--- config.mk ---
export PLATFORM = asap7
export DESIGN_NAME = sd_cmd_arbiter
export DESIGN_NICKNAME = d
export VERILOG_FILES = /design/src/rtl/sd_cmd_pkg.sv /design/src/rtl/sd_cmd_arbiter_rr.sv /design/src/rtl/sd_cmd_arbiter.sv
export SDC_FILE = /design/constraint.sdc
export NUM_CORES = 1
export LEC_CHECK = 0
export ABC_AREA = 1
export BUFFER_PORTS_ARGS = -buffer_cell BUFx2_ASAP7_75t_R
export CORE_MARGIN = 2
export CORE_UTILIZATION = 55
export CORNER = BC
export DETAILED_ROUTE_END_ITERATION = 12
export HOLD_SLACK_MARGIN = 8.0
export PLACE_DENSITY = 0.85
export SYNTH_ARGS = -nofsm -noshare
export SYNTH_HDL_FRONTEND = slang
export SYNTH_SLANG_ARGS = --single-unit
--- constraint.sdc ---
# times in ps, capacitances in fF
create_clock -name clock -period 490 [get_ports clock]
set_clock_uncertainty 5 [all_clocks]
set_input_delay 24.5 -clock clock [delete_from_list [all_inputs] [get_ports clock]]
set_output_delay 24.5 -clock clock [all_outputs]
set_load 0.5 [all_outputs]
--- src/rtl/sd_cmd_pkg.sv ---
// Shared types for the SD command arbiter: FSM state encoding, response
// status codes and command field widths.
// Contents: state_e, status_e, cmd_t, flag_status() priority decode.
package sd_cmd_pkg;

  localparam int CMD_INDEX_W = 6;
  localparam int CMD_ARG_W   = 32;

  typedef enum logic [2:0] {
    ST_IDLE      = 3'd0,
    ST_ISSUE     = 3'd1,
    ST_WAIT_DONE = 3'd2,
    ST_RESPOND   = 3'd3,
    ST_DRAIN     = 3'd4
  } state_e;

  typedef enum logic [1:0] {
    STS_OK        = 2'b00,
    STS_INDEX_ERR = 2'b01,
    STS_TIMEOUT   = 2'b10,
    STS_WATCHDOG  = 2'b11
  } status_e;

  typedef struct packed {
    logic [CMD_INDEX_W-1:0] index;
    logic [CMD_ARG_W-1:0]   argument;
  } cmd_t;

  // Controller flag priority: complete > index_error > timeout. With no flag
  // the only way out of WAIT_DONE is the watchdog, so that is the fallback.
  function automatic status_e flag_status(input logic complete,
                                          input logic index_error,
                                          input logic timeout);
    if (complete)    return STS_OK;
    if (index_error) return STS_INDEX_ERR;
    if (timeout)     return STS_TIMEOUT;
    return STS_WATCHDOG;
  endfunction

endpackage

--- src/rtl/sd_cmd_arbiter_rr.sv ---
// Combinational two-way round-robin pick.
// Ports: valid0_i/valid1_i requests, last_grant_i previous winner;
//        grant_valid_o any request, grant_id_o chosen requester.
module sd_rr_grant2 (
  input  logic valid0_i,
  input  logic valid1_i,
  input  logic last_grant_i,
  output logic grant_valid_o,
  output logic grant_id_o
);

  always_comb begin
    grant_valid_o = valid0_i | valid1_i;
    // On contention the requester that did not win last time goes next.
    if (valid0_i && valid1_i) grant_id_o = ~last_grant_i;
    else                      grant_id_o = valid1_i;
  end

endmodule

--- src/rtl/sd_cmd_arbiter.sv ---
// Shares one SD command controller between host (req0) and DMA (req1).
// Latency: valid seen in IDLE -> ready/new_command next cycle; controller
// flag seen -> done next cycle. One command in flight; requesters hold valid
// until their ready pulse. A watchdog bounds WAIT_DONE and DRAIN.
// Ports: clock/reset; reqN_valid/index/argument in, reqN_ready/done out;
//        rsp_status/rsp_response result; new_command/cmd_index/cmd_argument
//        to the controller; ctrl_busy/response/complete/timeout/index_error in.
module sd_cmd_arbiter
  import sd_cmd_pkg::*;
#(
  parameter int WD_WIDTH        = 16,
  parameter int WATCHDOG_CYCLES = 4096
) (
  input  logic                   clock,
  input  logic                   reset,
  input  logic                   req0_valid,
  input  logic [CMD_INDEX_W-1:0] req0_index,
  input  logic [CMD_ARG_W-1:0]   req0_argument,
  output logic                   req0_ready,
  output logic                   req0_done,
  input  logic                   req1_valid,
  input  logic [CMD_INDEX_W-1:0] req1_index,
  input  logic [CMD_ARG_W-1:0]   req1_argument,
  output logic                   req1_ready,
  output logic                   req1_done,
  output logic [1:0]             rsp_status,
  output logic [31:0]            rsp_response,
  output logic                   new_command,
  output logic [CMD_INDEX_W-1:0] cmd_index,
  output logic [CMD_ARG_W-1:0]   cmd_argument,
  input  logic                   ctrl_busy,
  input  logic [31:0]            ctrl_response,
  input  logic                   ctrl_complete,
  input  logic                   ctrl_timeout,
  input  logic                   ctrl_index_error
);

  localparam logic [WD_WIDTH-1:0] WD_LAST = WD_WIDTH'(WATCHDOG_CYCLES - 1);

  state_e                 state_q, state_d;
  logic                   grant_q, grant_d;
  logic                   last_grant_q, last_grant_d;
  logic [WD_WIDTH-1:0]    wd_count_q, wd_count_d;
  logic [CMD_INDEX_W-1:0] cmd_index_q, cmd_index_d;
  logic [CMD_ARG_W-1:0]   cmd_argument_q, cmd_argument_d;
  logic                   new_command_q, new_command_d;
  logic                   req0_ready_q, req0_ready_d;
  logic                   req1_ready_q, req1_ready_d;
  logic                   req0_done_q, req0_done_d;
  logic                   req1_done_q, req1_done_d;
  status_e                rsp_status_q, rsp_status_d;
  logic [31:0]            rsp_response_q, rsp_response_d;

  logic grant_valid, grant_id;
  logic flag_any, wd_expired;
  logic [WD_WIDTH-1:0] wd_inc;
  cmd_t sel_cmd;

  sd_rr_grant2 u_rr (
    .valid0_i      (req0_valid),
    .valid1_i      (req1_valid),
    .last_grant_i  (last_grant_q),
    .grant_valid_o (grant_valid),
    .grant_id_o    (grant_id)
  );

  assign flag_any   = ctrl_complete | ctrl_index_error | ctrl_timeout;
  assign wd_expired = (wd_count_q == WD_LAST);
  // Saturating increment so the counter can never wrap back below WD_LAST.
  assign wd_inc     = (wd_count_q == '1) ? wd_count_q : wd_count_q + WD_WIDTH'(1);
  assign sel_cmd    = grant_id ? cmd_t'{req1_index, req1_argument}
                               : cmd_t'{req0_index, req0_argument};

  // State and all registered outputs.
  always_ff @(posedge clock or posedge reset) begin
    if (reset) begin
      state_q        <= ST_IDLE;
      grant_q        <= 1'b0;
      last_grant_q   <= 1'b1;
      wd_count_q     <= '0;
      cmd_index_q    <= '0;
      cmd_argument_q <= '0;
      new_command_q  <= 1'b0;
      req0_ready_q   <= 1'b0;
      req1_ready_q   <= 1'b0;
      req0_done_q    <= 1'b0;
      req1_done_q    <= 1'b0;
      rsp_status_q   <= STS_OK;
      rsp_response_q <= '0;
    end else begin
      state_q        <= state_d;
      grant_q        <= grant_d;
      last_grant_q   <= last_grant_d;
      wd_count_q     <= wd_count_d;
      cmd_index_q    <= cmd_index_d;
      cmd_argument_q <= cmd_argument_d;
      new_command_q  <= new_command_d;
      req0_ready_q   <= req0_ready_d;
      req1_ready_q   <= req1_ready_d;
      req0_done_q    <= req0_done_d;
      req1_done_q    <= req1_done_d;
      rsp_status_q   <= rsp_status_d;
      rsp_response_q <= rsp_response_d;
    end
  end

  // Next-state logic.
  always_comb begin
    state_d = state_q;
    unique case (state_q)
      ST_IDLE:      if (grant_valid) state_d = ST_ISSUE;
      ST_ISSUE:     state_d = ST_WAIT_DONE;
      ST_WAIT_DONE: if (flag_any || wd_expired) state_d = ST_RESPOND;
      ST_RESPOND:   state_d = ST_DRAIN;
      ST_DRAIN:     if (!ctrl_busy || wd_expired) state_d = ST_IDLE;
      default:      state_d = ST_IDLE;
    endcase
  end

  // Output / datapath logic. Pulse outputs are decoded from the next state
  // so that they are registered yet line up with the state they belong to.
  always_comb begin
    grant_d        = grant_q;
    last_grant_d   = last_grant_q;
    wd_count_d     = wd_count_q;
    cmd_index_d    = cmd_index_q;
    cmd_argument_d = cmd_argument_q;
    rsp_status_d   = rsp_status_q;
    rsp_response_d = rsp_response_q;

    unique case (state_q)
      ST_IDLE: begin
        if (grant_valid) begin
          grant_d        = grant_id;
          cmd_index_d    = sel_cmd.index;
          cmd_argument_d = sel_cmd.argument;
        end
      end
      ST_ISSUE: wd_count_d = '0;
      ST_WAIT_DONE: begin
        if (flag_any || wd_expired) begin
          rsp_status_d   = flag_status(ctrl_complete, ctrl_index_error, ctrl_timeout);
          rsp_response_d = ctrl_complete ? ctrl_response : '0;
        end else begin
          wd_count_d = wd_inc;
        end
      end
      ST_RESPOND: begin
        last_grant_d = grant_q;
        wd_count_d   = '0;
      end
      ST_DRAIN: if (ctrl_busy && !wd_expired) wd_count_d = wd_inc;
      default: ;
    endcase

    new_command_d = (state_d == ST_ISSUE);
    req0_ready_d  = new_command_d & ~grant_d;
    req1_ready_d  = new_command_d &  grant_d;
    req0_done_d   = (state_d == ST_RESPOND) & ~grant_q;
    req1_done_d   = (state_d == ST_RESPOND) &  grant_q;
  end

  assign req0_ready   = req0_ready_q;
  assign req1_ready   = req1_ready_q;
  assign req0_done    = req0_done_q;
  assign req1_done    = req1_done_q;
  assign rsp_status   = rsp_status_q;
  assign rsp_response = rsp_response_q;
  assign new_command  = new_command_q;
  assign cmd_index    = cmd_index_q;
  assign cmd_argument = cmd_argument_q;

endmodule

==> impl_metrics.yaml, run 1 <==
sta:
  post-route-min-period_ps: 353
  finalSetupViolations: 0
  holdWs_ps: 7.09
  rsz0062_at_grt: "false"
  max_slew_margin_pct: 28.1
  period_share_pct: 71.9
  fmax_mhz: 2840
  fin_setup_tns_ps: 0
  tightest_slew_ps: 230
  finalHoldViolCount: 0
  final_max_slew_viol_count: 0
synthesis:
  syn_inst: 600
  synth-compound-area-share_pct: 21.5
  synth_comb_area_leader: "simple AND/OR/NAND/NOR gates"
  netlist_top_cells_count: "112 x INVx1, 98 x DFFASRHQNx1, 81 x AO21x1"
  synth.top_cell.area_share_pct: 46.0
  synth_area_leaders: "DFFASRHQNx1 46%, AO21x1 8.8%, OA22x2 6.9%, INVx1 6.1%, NOR2x1 5.7%"
  synth_most_common_cell: "INVx1"
  synth.yosys.seq_area_share_pct: 46.0
  async_flop_share_pct: 100
  synth_fa_ha_area_share_pct: 0
  yosysTopAreaCell: "DFFASRHQNx1"
  ys_seq_elements: 98
  synth_simple_gate_area_share_pct: 21.9
  avgSynthCellArea_sq_um: 0.135
  ys_types: 26
  ys.flop_type: "DFFASRHQNx1"
  yosysWarnings: 1
  synth_area_sq_um: 80.8
  synth_xor_area_share_pct: 0.596
routing:
  route.detailed.drc: 0
  routed_wl_mm: 2.50
  wire_per_inst_um: 2.14
  first_pass_iters: 4
  ant_nets: 0
  num_vias: 7548
  drtIter0Drc: 236
  via_per_inst: 6.46
placed_design:
  dp_cells: 946
  io_buffers: 192
  gp_congestion: 0.601
  hpwl_mm: 1.53
worst_setup_path:
  critPathLaunchType: "register"
  ff2ff_path_depth: 6
  cp.arrival_ps: 384
  path_class: "reg -> reg"
  crit_path_end_kind: "register"
  r2r_start: "state_q[0]"
  r2r-end: "cmd_argument[3]"
  crit_fanout: 42
  worstPathRequired_ps: 521
  rrSetupSlack_ps: 137
floorplanning:
  dieArea_sq_um: 260
  core_area_sq_um: 143
  start_util_pct: 56.5
  rows: 44
  fp.dieW_um: 16.1
  fp.dieH_um: 16.1
  io_pins: 193
clock_network:
  clk_pin_slew_worst_paths_ps: 23
  insertion_delay_ps: 50
  cts_max_level: 3
  cts_root_buffer: "BUFx4"
  cts_tree: "built"
  numCtsBuffers: 9
  clock_sinks: 98
  clock_path_buffers: 2
  cts.repair.resized: 0
grt:
  grt_use_total_pct: 11.1
  grt_start_max_net_pins: 70
  grt_overflow: 0
  grt_pass1_vias: 7085
  grt_pass1_wl_mm: 3.74
final_layout:
  layout.nets: 1192
  drive_gt1_share_pct: 47.6
  layout.cells.non_filler: 1169
  area_growth_pct: 43.4
  post-route-util_pct: 81.0
  diodes: 0
flow_run:
  maxCapViolCount: 0
pwr:
  power.density_nw_per_um2: 13300
  max-vdd-ir-drop_v: 0.00373
  leakage_uw: 0.0563
run_status:
  outcome: "finished clean"
worst_hold_path:
  worst_hold_path_type: "in -> async"
==> worst max-delay path by stage <==
| stage | start | to | slack, ps | depth (start not counted) |
|---|---|---|---|---|
| after floorplan | reset | last_grant_q | 204 | 1 |
| after global placement | req1_valid | cmd_argument[1] | 164 | 6 |
| after detailed placement | req1_valid | cmd_argument[18] | 164 | 6 |
| after CTS | state_q[0] | cmd_argument[2] | 159 | 6 |
| after global routing | state_q[0] | cmd_argument[3] | 140 | 6 |
| final | state_q[0] | cmd_argument[3] | 137 | 6 |
==> cell usage in the layout (no fill, tap or decap), types with 3 or more instances in the layout <==
cell type and count:
DFFASRHQNx1 98, NAND2x1 31, OR3x1 5, TIEHIx1 98, AOI21x1 6, NAND2x2 3
INVx2 3, AO21x1 81, AND2x2 40, OA22x2 38, AND3x1 42, BUFx4 9
NOR2x2 5, BUFx2 400, INVx1 111, NOR2x1 53, BUFx3 4, OA21x2 3
XOR2x2 3, OAI21x1 32, NOR3x1 4
==> logic make-up (layout without fill, tap and decap cells) <==
kind of cell	after synthesis	count (layout)
simple gates	189	189
compound gates	160	160
buf+inv	149	533
flops	98	98
xor+xnor	3	3
other cells	1	98
==> power by group <==
part	switching, uW	internal, uW	total, uW
clock network	104	82.5	186
registers	66.3	442	509
logic	416	433	849
total	586	958	1540
==> per-stage QoR <==
stage	cell area [sq um]	setup slack, ps	total power (uW)
after floorplan	85.0	204	1050
after global placement	98.9	164	1200
after detailed placement	98.9	164	1220
after CTS	115	159	1510
after global routing	116	140	1590
final	116	137	1540
==> registers in the layout, summed over array words and instances (netlist names) <==
name,cells
req1_ready,1
req0_ready,1
cmd_index,6
req1_done,1
req0_done,1
grant_q,1
cmd_argument,32
wd_count_q,16
rsp_status,2
state_q,3
rsp_response,32
last_grant_q,1
new_command,1
==> area by class of cell <==
cell class / count / area, sq um
Inverter: 114 / 5.03
Fill cell: 565 / 27.2
Clock inverter: 3 / 0.248
Sequential cell: 98 / 37.1
Multi-Input combinational cell: 352 / 35.5
Tie cell: 98 / 4.29
Timing Repair Buffer: 403 / 29.4
Tap cell: 88 / 2.57
Clock buffer: 13 / 1.57
==> per-layer routing <==
layer | track usage (%) | part of all wire (%) | wire (um)
M4 | 5.99 | 17 | 425
M5 | 3.88 | 4.3 | 107
M3 | 22.0 | 49 | 1210
M2 | 22.4 | 30 | 755
M6 | 0 | 0 | 0
M7 | 0 | 0 | 0
==> worst max-delay path, stage by stage, from the launching register on <==
cell and delay [ps]:
DFFASRHQNx1 62, INVx1 21, OR4x1 30, BUFx3 38
INVx1 107, OA22x2 39, BUFx2 15
==> what timing repair did <==
action,in CTS,in global routing
hold buffers,193,14
setup buffers,0,0
endpoints found under the hold margin,74,14
Note: power is estimated with default switching activity, not from simulation.
==> run 2, diff against run 1 <==
- CORE_UTILIZATION: 55 -> 53
- PLACE_DENSITY: 0.85 -> 0.82
- clock period: 490 -> 329 ps (I/O delays scaled with it)
==> run 2 against run 1 <==
Via count increased by 3.2%. Sequential cell count stayed put. Largest power group unchanged. Register-to-register slack worse by 70 ps.
==> impl_metrics.yaml, run 2 (synthesis results as in run 1) <==
run_status:
  outcome: "finished clean"
sta:
  period_share_pct: 79.5
  post-route-min-period_ps: 262
  fmax_mhz: 3820
  max_slew_margin_pct: 56.8
  rsz0062_at_grt: "false"
  finalSetupViolations: 0
  tightest_slew_ps: 138
  setup_ws_ps: 67.3
  finalHoldViolCount: 0
  fin_setup_tns_ps: 0
  final_max_slew_viol_count: 0
final_layout:
  layout.nets: 1237
  multi_input_area_sq_um: 35.5
  layout_common_cells: "441 x BUFx2, 111 x INVx1, 98 x DFFASRHQNx1, 98 x TIEHIx1, 81 x AO21x1"
  layout.cells.non_filler: 1215
  area_growth_pct: 47.4
  ff_latch_area_sq_um: 37.1
  post-route-util_pct: 79.9
  drive_gt1_share_pct: 49.7
  layout_commonest_cell: "BUFx2"
  nFillCells: 600
  diodes: 0
pwr:
  leakage_uw: 0.0582
  p_int_uw: 1410
  sw_frac_of_total_pct: 38.3
  max-vdd-ir-drop_v: 0.00649
  pwr-share-seq_pct: 33.2
  p_switching_uw: 875
  combPwrFrac_pct: 55.7
  clock_power_share_pct: 11.2
  power.density_nw_per_um2: 19200
clock_network:
  cts_root_buffer: "BUFx4"
  clock_sinks: 98
  cts_tree: "built"
  clk_pin_slew_worst_paths_ps: 21
  cts_max_level: 3
  clock_path_buffers: 2
  numCtsBuffers: 9
  insertion_delay_ps: 49
floorplanning:
  fp.dieH_um: 16.3
  start_util_pct: 54.2
  io_pins: 193
  dieArea_sq_um: 267
  fp.dieW_um: 16.3
  core_area_sq_um: 149
  rows: 45
worst_setup_path:
  cp_common_cell: "NAND2x1"
  crit_slowest_cell: "DFFASRHQNx1"
  cp.arrival_ps: 292
  endpoint: "wd_count_q[11]"
  critPathMaxStageDelay_ps: 68
  r2r_start: "wd_count_q[12]"
  ff2ff_path_depth: 9
  crit_fanout: 68
  worstPathRequired_ps: 359
  path_class: "reg -> reg"
  critPathLaunchType: "register"
  crit_path_end_kind: "register"
  crit_chain: "AND2x2, NAND2x1, NOR2x1, NAND2x1, AOI21x1, BUFx6f, NOR3x2, NAND2x1, NAND2x1"
  crit_path_start: "wd_count_q[12]"
  r2r-end: "wd_count_q[11]"
  rrSetupSlack_ps: 67
routing:
  m3WireLength_mm: 1.30
  via_per_inst: 6.41
  num_vias: 7792
  wire_per_inst_um: 2.14
  drtIter0Drc: 207
  m2_length_um: 747
  routed_wl_mm: 2.60
  route.detailed.drc: 0
  ant_nets: 0
  m4_length_um: 439
  first_pass_iters: 4
grt:
  grt_start_max_net_pins: 69
  grt_overflow: 0
  m4_usage_pct: 5.73
  grt.m3_usage_pct: 20.9
  gr-usage-m2_pct: 21.3
  grt_use_total_pct: 10.6
  grt.busiest_layer: "M2"
  grt_pass1_wl_mm: 3.62
  grt_pass1_vias: 7083
placed_design:
  dp_cells: 951
  gp_congestion: 0.581
  dpl_worst_slack_ps: 86.4
  hpwl_mm: 1.56
  io_buffers: 192
worst_hold_path:
  worst_hold_path_type: "in -> reg"
flow_run:
  maxCapViolCount: 0
## run 2: cell types whose count changed in the layout (fill, tap and decap cells not counted)
cell    before  now
INVx3        2    3
BUFx2      400  441
BUFx6f       0    1
BUFx3        4    6
BUFx12       1    0
## run 2: layout make-up
class,instances,share of cell area (%)
Clock inverter,4,0.269
Clock buffer,11,1.07
Tap cell,90,2.20
Tie cell,98,3.60
Sequential cell,98,31.2
Multi-Input combinational cell,352,29.9
Timing Repair Buffer,448,27.6
Inverter,114,4.23
## run 2: power groups by stage
stage	clock network, uW	logic (uW)	registers (uW)
final	255	1270	757
after global routing	266	1320	766
after CTS	254	1210	754
after detailed placement	0	1040	766
after global placement	0	1030	762
after floorplan	0	804	757
## run 2: worst min-delay path by stage
stage                                  from          endpoint  cells past startpoint
after global placement    ctrl_response[19]  rsp_response[19]                      3
final                      ctrl_response[1]   rsp_response[1]                      5
after global routing       ctrl_response[8]   rsp_response[8]                      5
after floorplan                  req1_valid        req0_ready                      2
after CTS                     req1_index[4]      cmd_index[4]                      3
after detailed placement  ctrl_response[19]  rsp_response[19]                      3
## run 2: routing by layer
layer / up-vias / share of wire, %
M1: 2853 / -
M2: 4029 / 29
M3: 800 / 50
M4: 110 / 17
M5: 0 / 4.0
M6: 0 / 0
M7: - / 0
## run 2: worst max-delay path: cells and delay by family (launching register included)
family,cells,cell delay (ps)
and+or+nand+nor,7,104
buffers and inverters,1,35
AOI/OAI and AO/OA,1,15
DFF,1,68
## run 2: per-stage QoR
stage,power [uW],cell area (sq um),hold slack [ps]
2_1_floorplan,1560,85.0,23.7
3_3_place_gp,1790,99.3,37.6
3_5_place_dp,1810,99.3,37.6
4_1_cts,2220,115,-13.9
5_1_grt,2350,119,7.79
6_report,2280,119,9.58
## run 2: what timing repair did
item / in CTS / in global routing
setup buffers: 0 / 0
gates resized for setup: 0 / 0
hold buffers: 195 / 54
endpoints found under the hold margin: 113 / 82
setup endpoints to repair: 0 / 0
==> run 3, diff against run 2 <==
- CORE_UTILIZATION: 53 -> 48
- PLACE_DENSITY: 0.82 -> 0.79
- clock period: 329 -> 219 ps (I/O delays scaled with it)
==> run 3 against run 2 <==
The flow now finishes with violations (negative setup slack). Sequential cell count did not move. Hold slack improved by 2.2 ps. Clock power rose by 65%. Die area rose by 7.8%. Final cell count rose by 12%. Non-clock buffer count rose by 138. Utilization rose by 0.57 points. Power rose by 58%. Fmax rose by 17%. Critical path depth did not move.
==> impl_metrics.yaml, run 3 (synthesis results as in run 1) <==
worst_setup_path:
  crit_fanout: 11
  cp_common_cell: "NOR2x1"
  crit_chain: "NOR2x1, NAND2x1, NOR2x2, NAND2x2, AOI21x1, BUFx6f, BUFx16f, NOR2x1, AO21x1"
  critPathMaxStageDelay_ps: 51
  critPathLaunchType: "register"
  path_class: "reg -> reg"
  cp.arrival_ps: 254
  worstPathRequired_ps: 250
  crit_path_end_kind: "register"
  crit_slowest_cell: "DFFASRHQNx1"
clock_network:
  clk_pin_slew_worst_paths_ps: 21
  cts_tree: "built"
  insertion_delay_ps: 50
  cts_root_buffer: "BUFx4"
  cts_max_level: 3
  numCtsBuffers: 9
  clock_path_buffers: 2
  clock_sinks: 98
run_status:
  violations: "negative setup slack"
  outcome: "finished with violations"
final_layout:
  layout_commonest_cell: "BUFx2"
  layout.cells.non_filler: 1358
  area_growth_pct: 63.2
  multi_input_area_sq_um: 35.9
  ff_latch_area_sq_um: 37.1
  layout_common_cells: "534 x BUFx2, 109 x INVx1, 98 x DFFASRHQNx1, 98 x TIEHIx1, 81 x AO21x1"
  drive_gt1_share_pct: 55.6
  diodes: 0
  layout.nets: 1376
  nFillCells: 613
grt:
  grt_start_max_net_pins: 46
  grt_pass1_wl_mm: 3.63
  grt_use_total_pct: 9.85
  grt_overflow: 0
  grt_pass1_vias: 6984
routing:
  drtIter0Drc: 248
  via_per_inst: 6.39
  routed_wl_mm: 2.96
  ant_nets: 0
  route.detailed.drc: 0
  num_vias: 8682
  wire_per_inst_um: 2.18
  first_pass_iters: 4
floorplanning:
  fp.dieW_um: 17.0
  core_area_sq_um: 164
  dieArea_sq_um: 288
  start_util_pct: 49.3
  fp.dieH_um: 17.0
  rows: 47
  io_pins: 193
sta:
  fmax_mhz: 4480
  final_max_slew_viol_count: 0
  max_slew_margin_pct: 73.2
  finalHoldViolCount: 0
  rsz0062_at_grt: "true"
  setup_ws_ps: -4.26
  finalSetupViolations: 17
  post-route-min-period_ps: 223
  period_share_pct: 102
  fin_setup_tns_ps: -37.3
  tightest_slew_ps: 85.8
placed_design:
  dp_cells: 978
  gp_congestion: 0.574
  hpwl_mm: 1.58
  dpl_worst_slack_ps: 4.32
  io_buffers: 192
worst_hold_path:
  worst_hold_path_type: "in -> reg"
flow_run:
  maxCapViolCount: 0
pwr:
  power_uw: 3600
  max-vdd-ir-drop_v: 0.0107
  power.density_nw_per_um2: 27300
  leakage_uw: 0.0693
-- run 3: repair_timing --
item	4_1_cts	5_1_grt
setup buffers	0	18
setup endpoints to repair	0	38
endpoints found under the hold margin	119	43
resized for setup	0	8
hold buffers	200	142
-- run 3: stage by stage --
stage	hold slack (ps)	area (sq um)	utilization (%)
after floorplan	18.2	85.0	-
after global placement	22.1	102	62.3
after detailed placement	22.4	102	62.3
after CTS	-20.1	118	72.3
after global routing	9.79	132	80.5
final	11.8	132	80.5
-- run 3: where the power goes --
part / total, uW / leakage [uW] / switching [uW] / internal [uW]
Clock: 420 / 0.00147 / 230 / 189
Combinational: 2040 / 0.0567 / 980 / 1060
Sequential: 1140 / 0.0111 / 154 / 988
Total: 3600 / 0.0693 / 1360 / 2240
-- run 3: path summary, 6_finish.rpt --
check                                        end          start  slack, ps  cells after the start
worst max register to register   rsp_response[9]  wd_count_q[5]         -4                      9
max in group asynchronous       rsp_response[17]          reset        164                      6
min in group asynchronous         wd_count_q[13]          reset         13                      6
worst min-delay path                cmd_index[2]  req0_index[2]         12                      5
worst min register to register         req1_done        grant_q         42                      1
worst max-delay path             rsp_response[9]  wd_count_q[5]         -4                      9
-- run 3: worst max-delay path, delay by kind of cell, from the launching register on --
kind                   cells  cell delay, ps
AOI/OAI and AO/OA          2              41
DFF                        1              51
and+or+nand+nor            5              69
buffers and inverters      2              39
-- run 3: area by class of cell --
cell class	count	share of cell area, %
Clock inverter	3	0.188
Tap cell	94	2.08
Timing Repair Buffer	586	34.0
Inverter	114	3.84
Clock buffer	12	1.18
Multi-Input combinational cell	353	27.3
Sequential cell	98	28.2
Tie cell	98	3.25
-- run 3: routing by layer --
| metal | track usage, % | routed length (um) |
|---|---|---|
| M2 | 20.4 | 830 |
| M4 | 6.36 | 530 |
| M5 | 2.92 | 118 |
| M3 | 18.8 | 1480 |
| M7 | 0 | 0 |
| M6 | 0 | 0 |
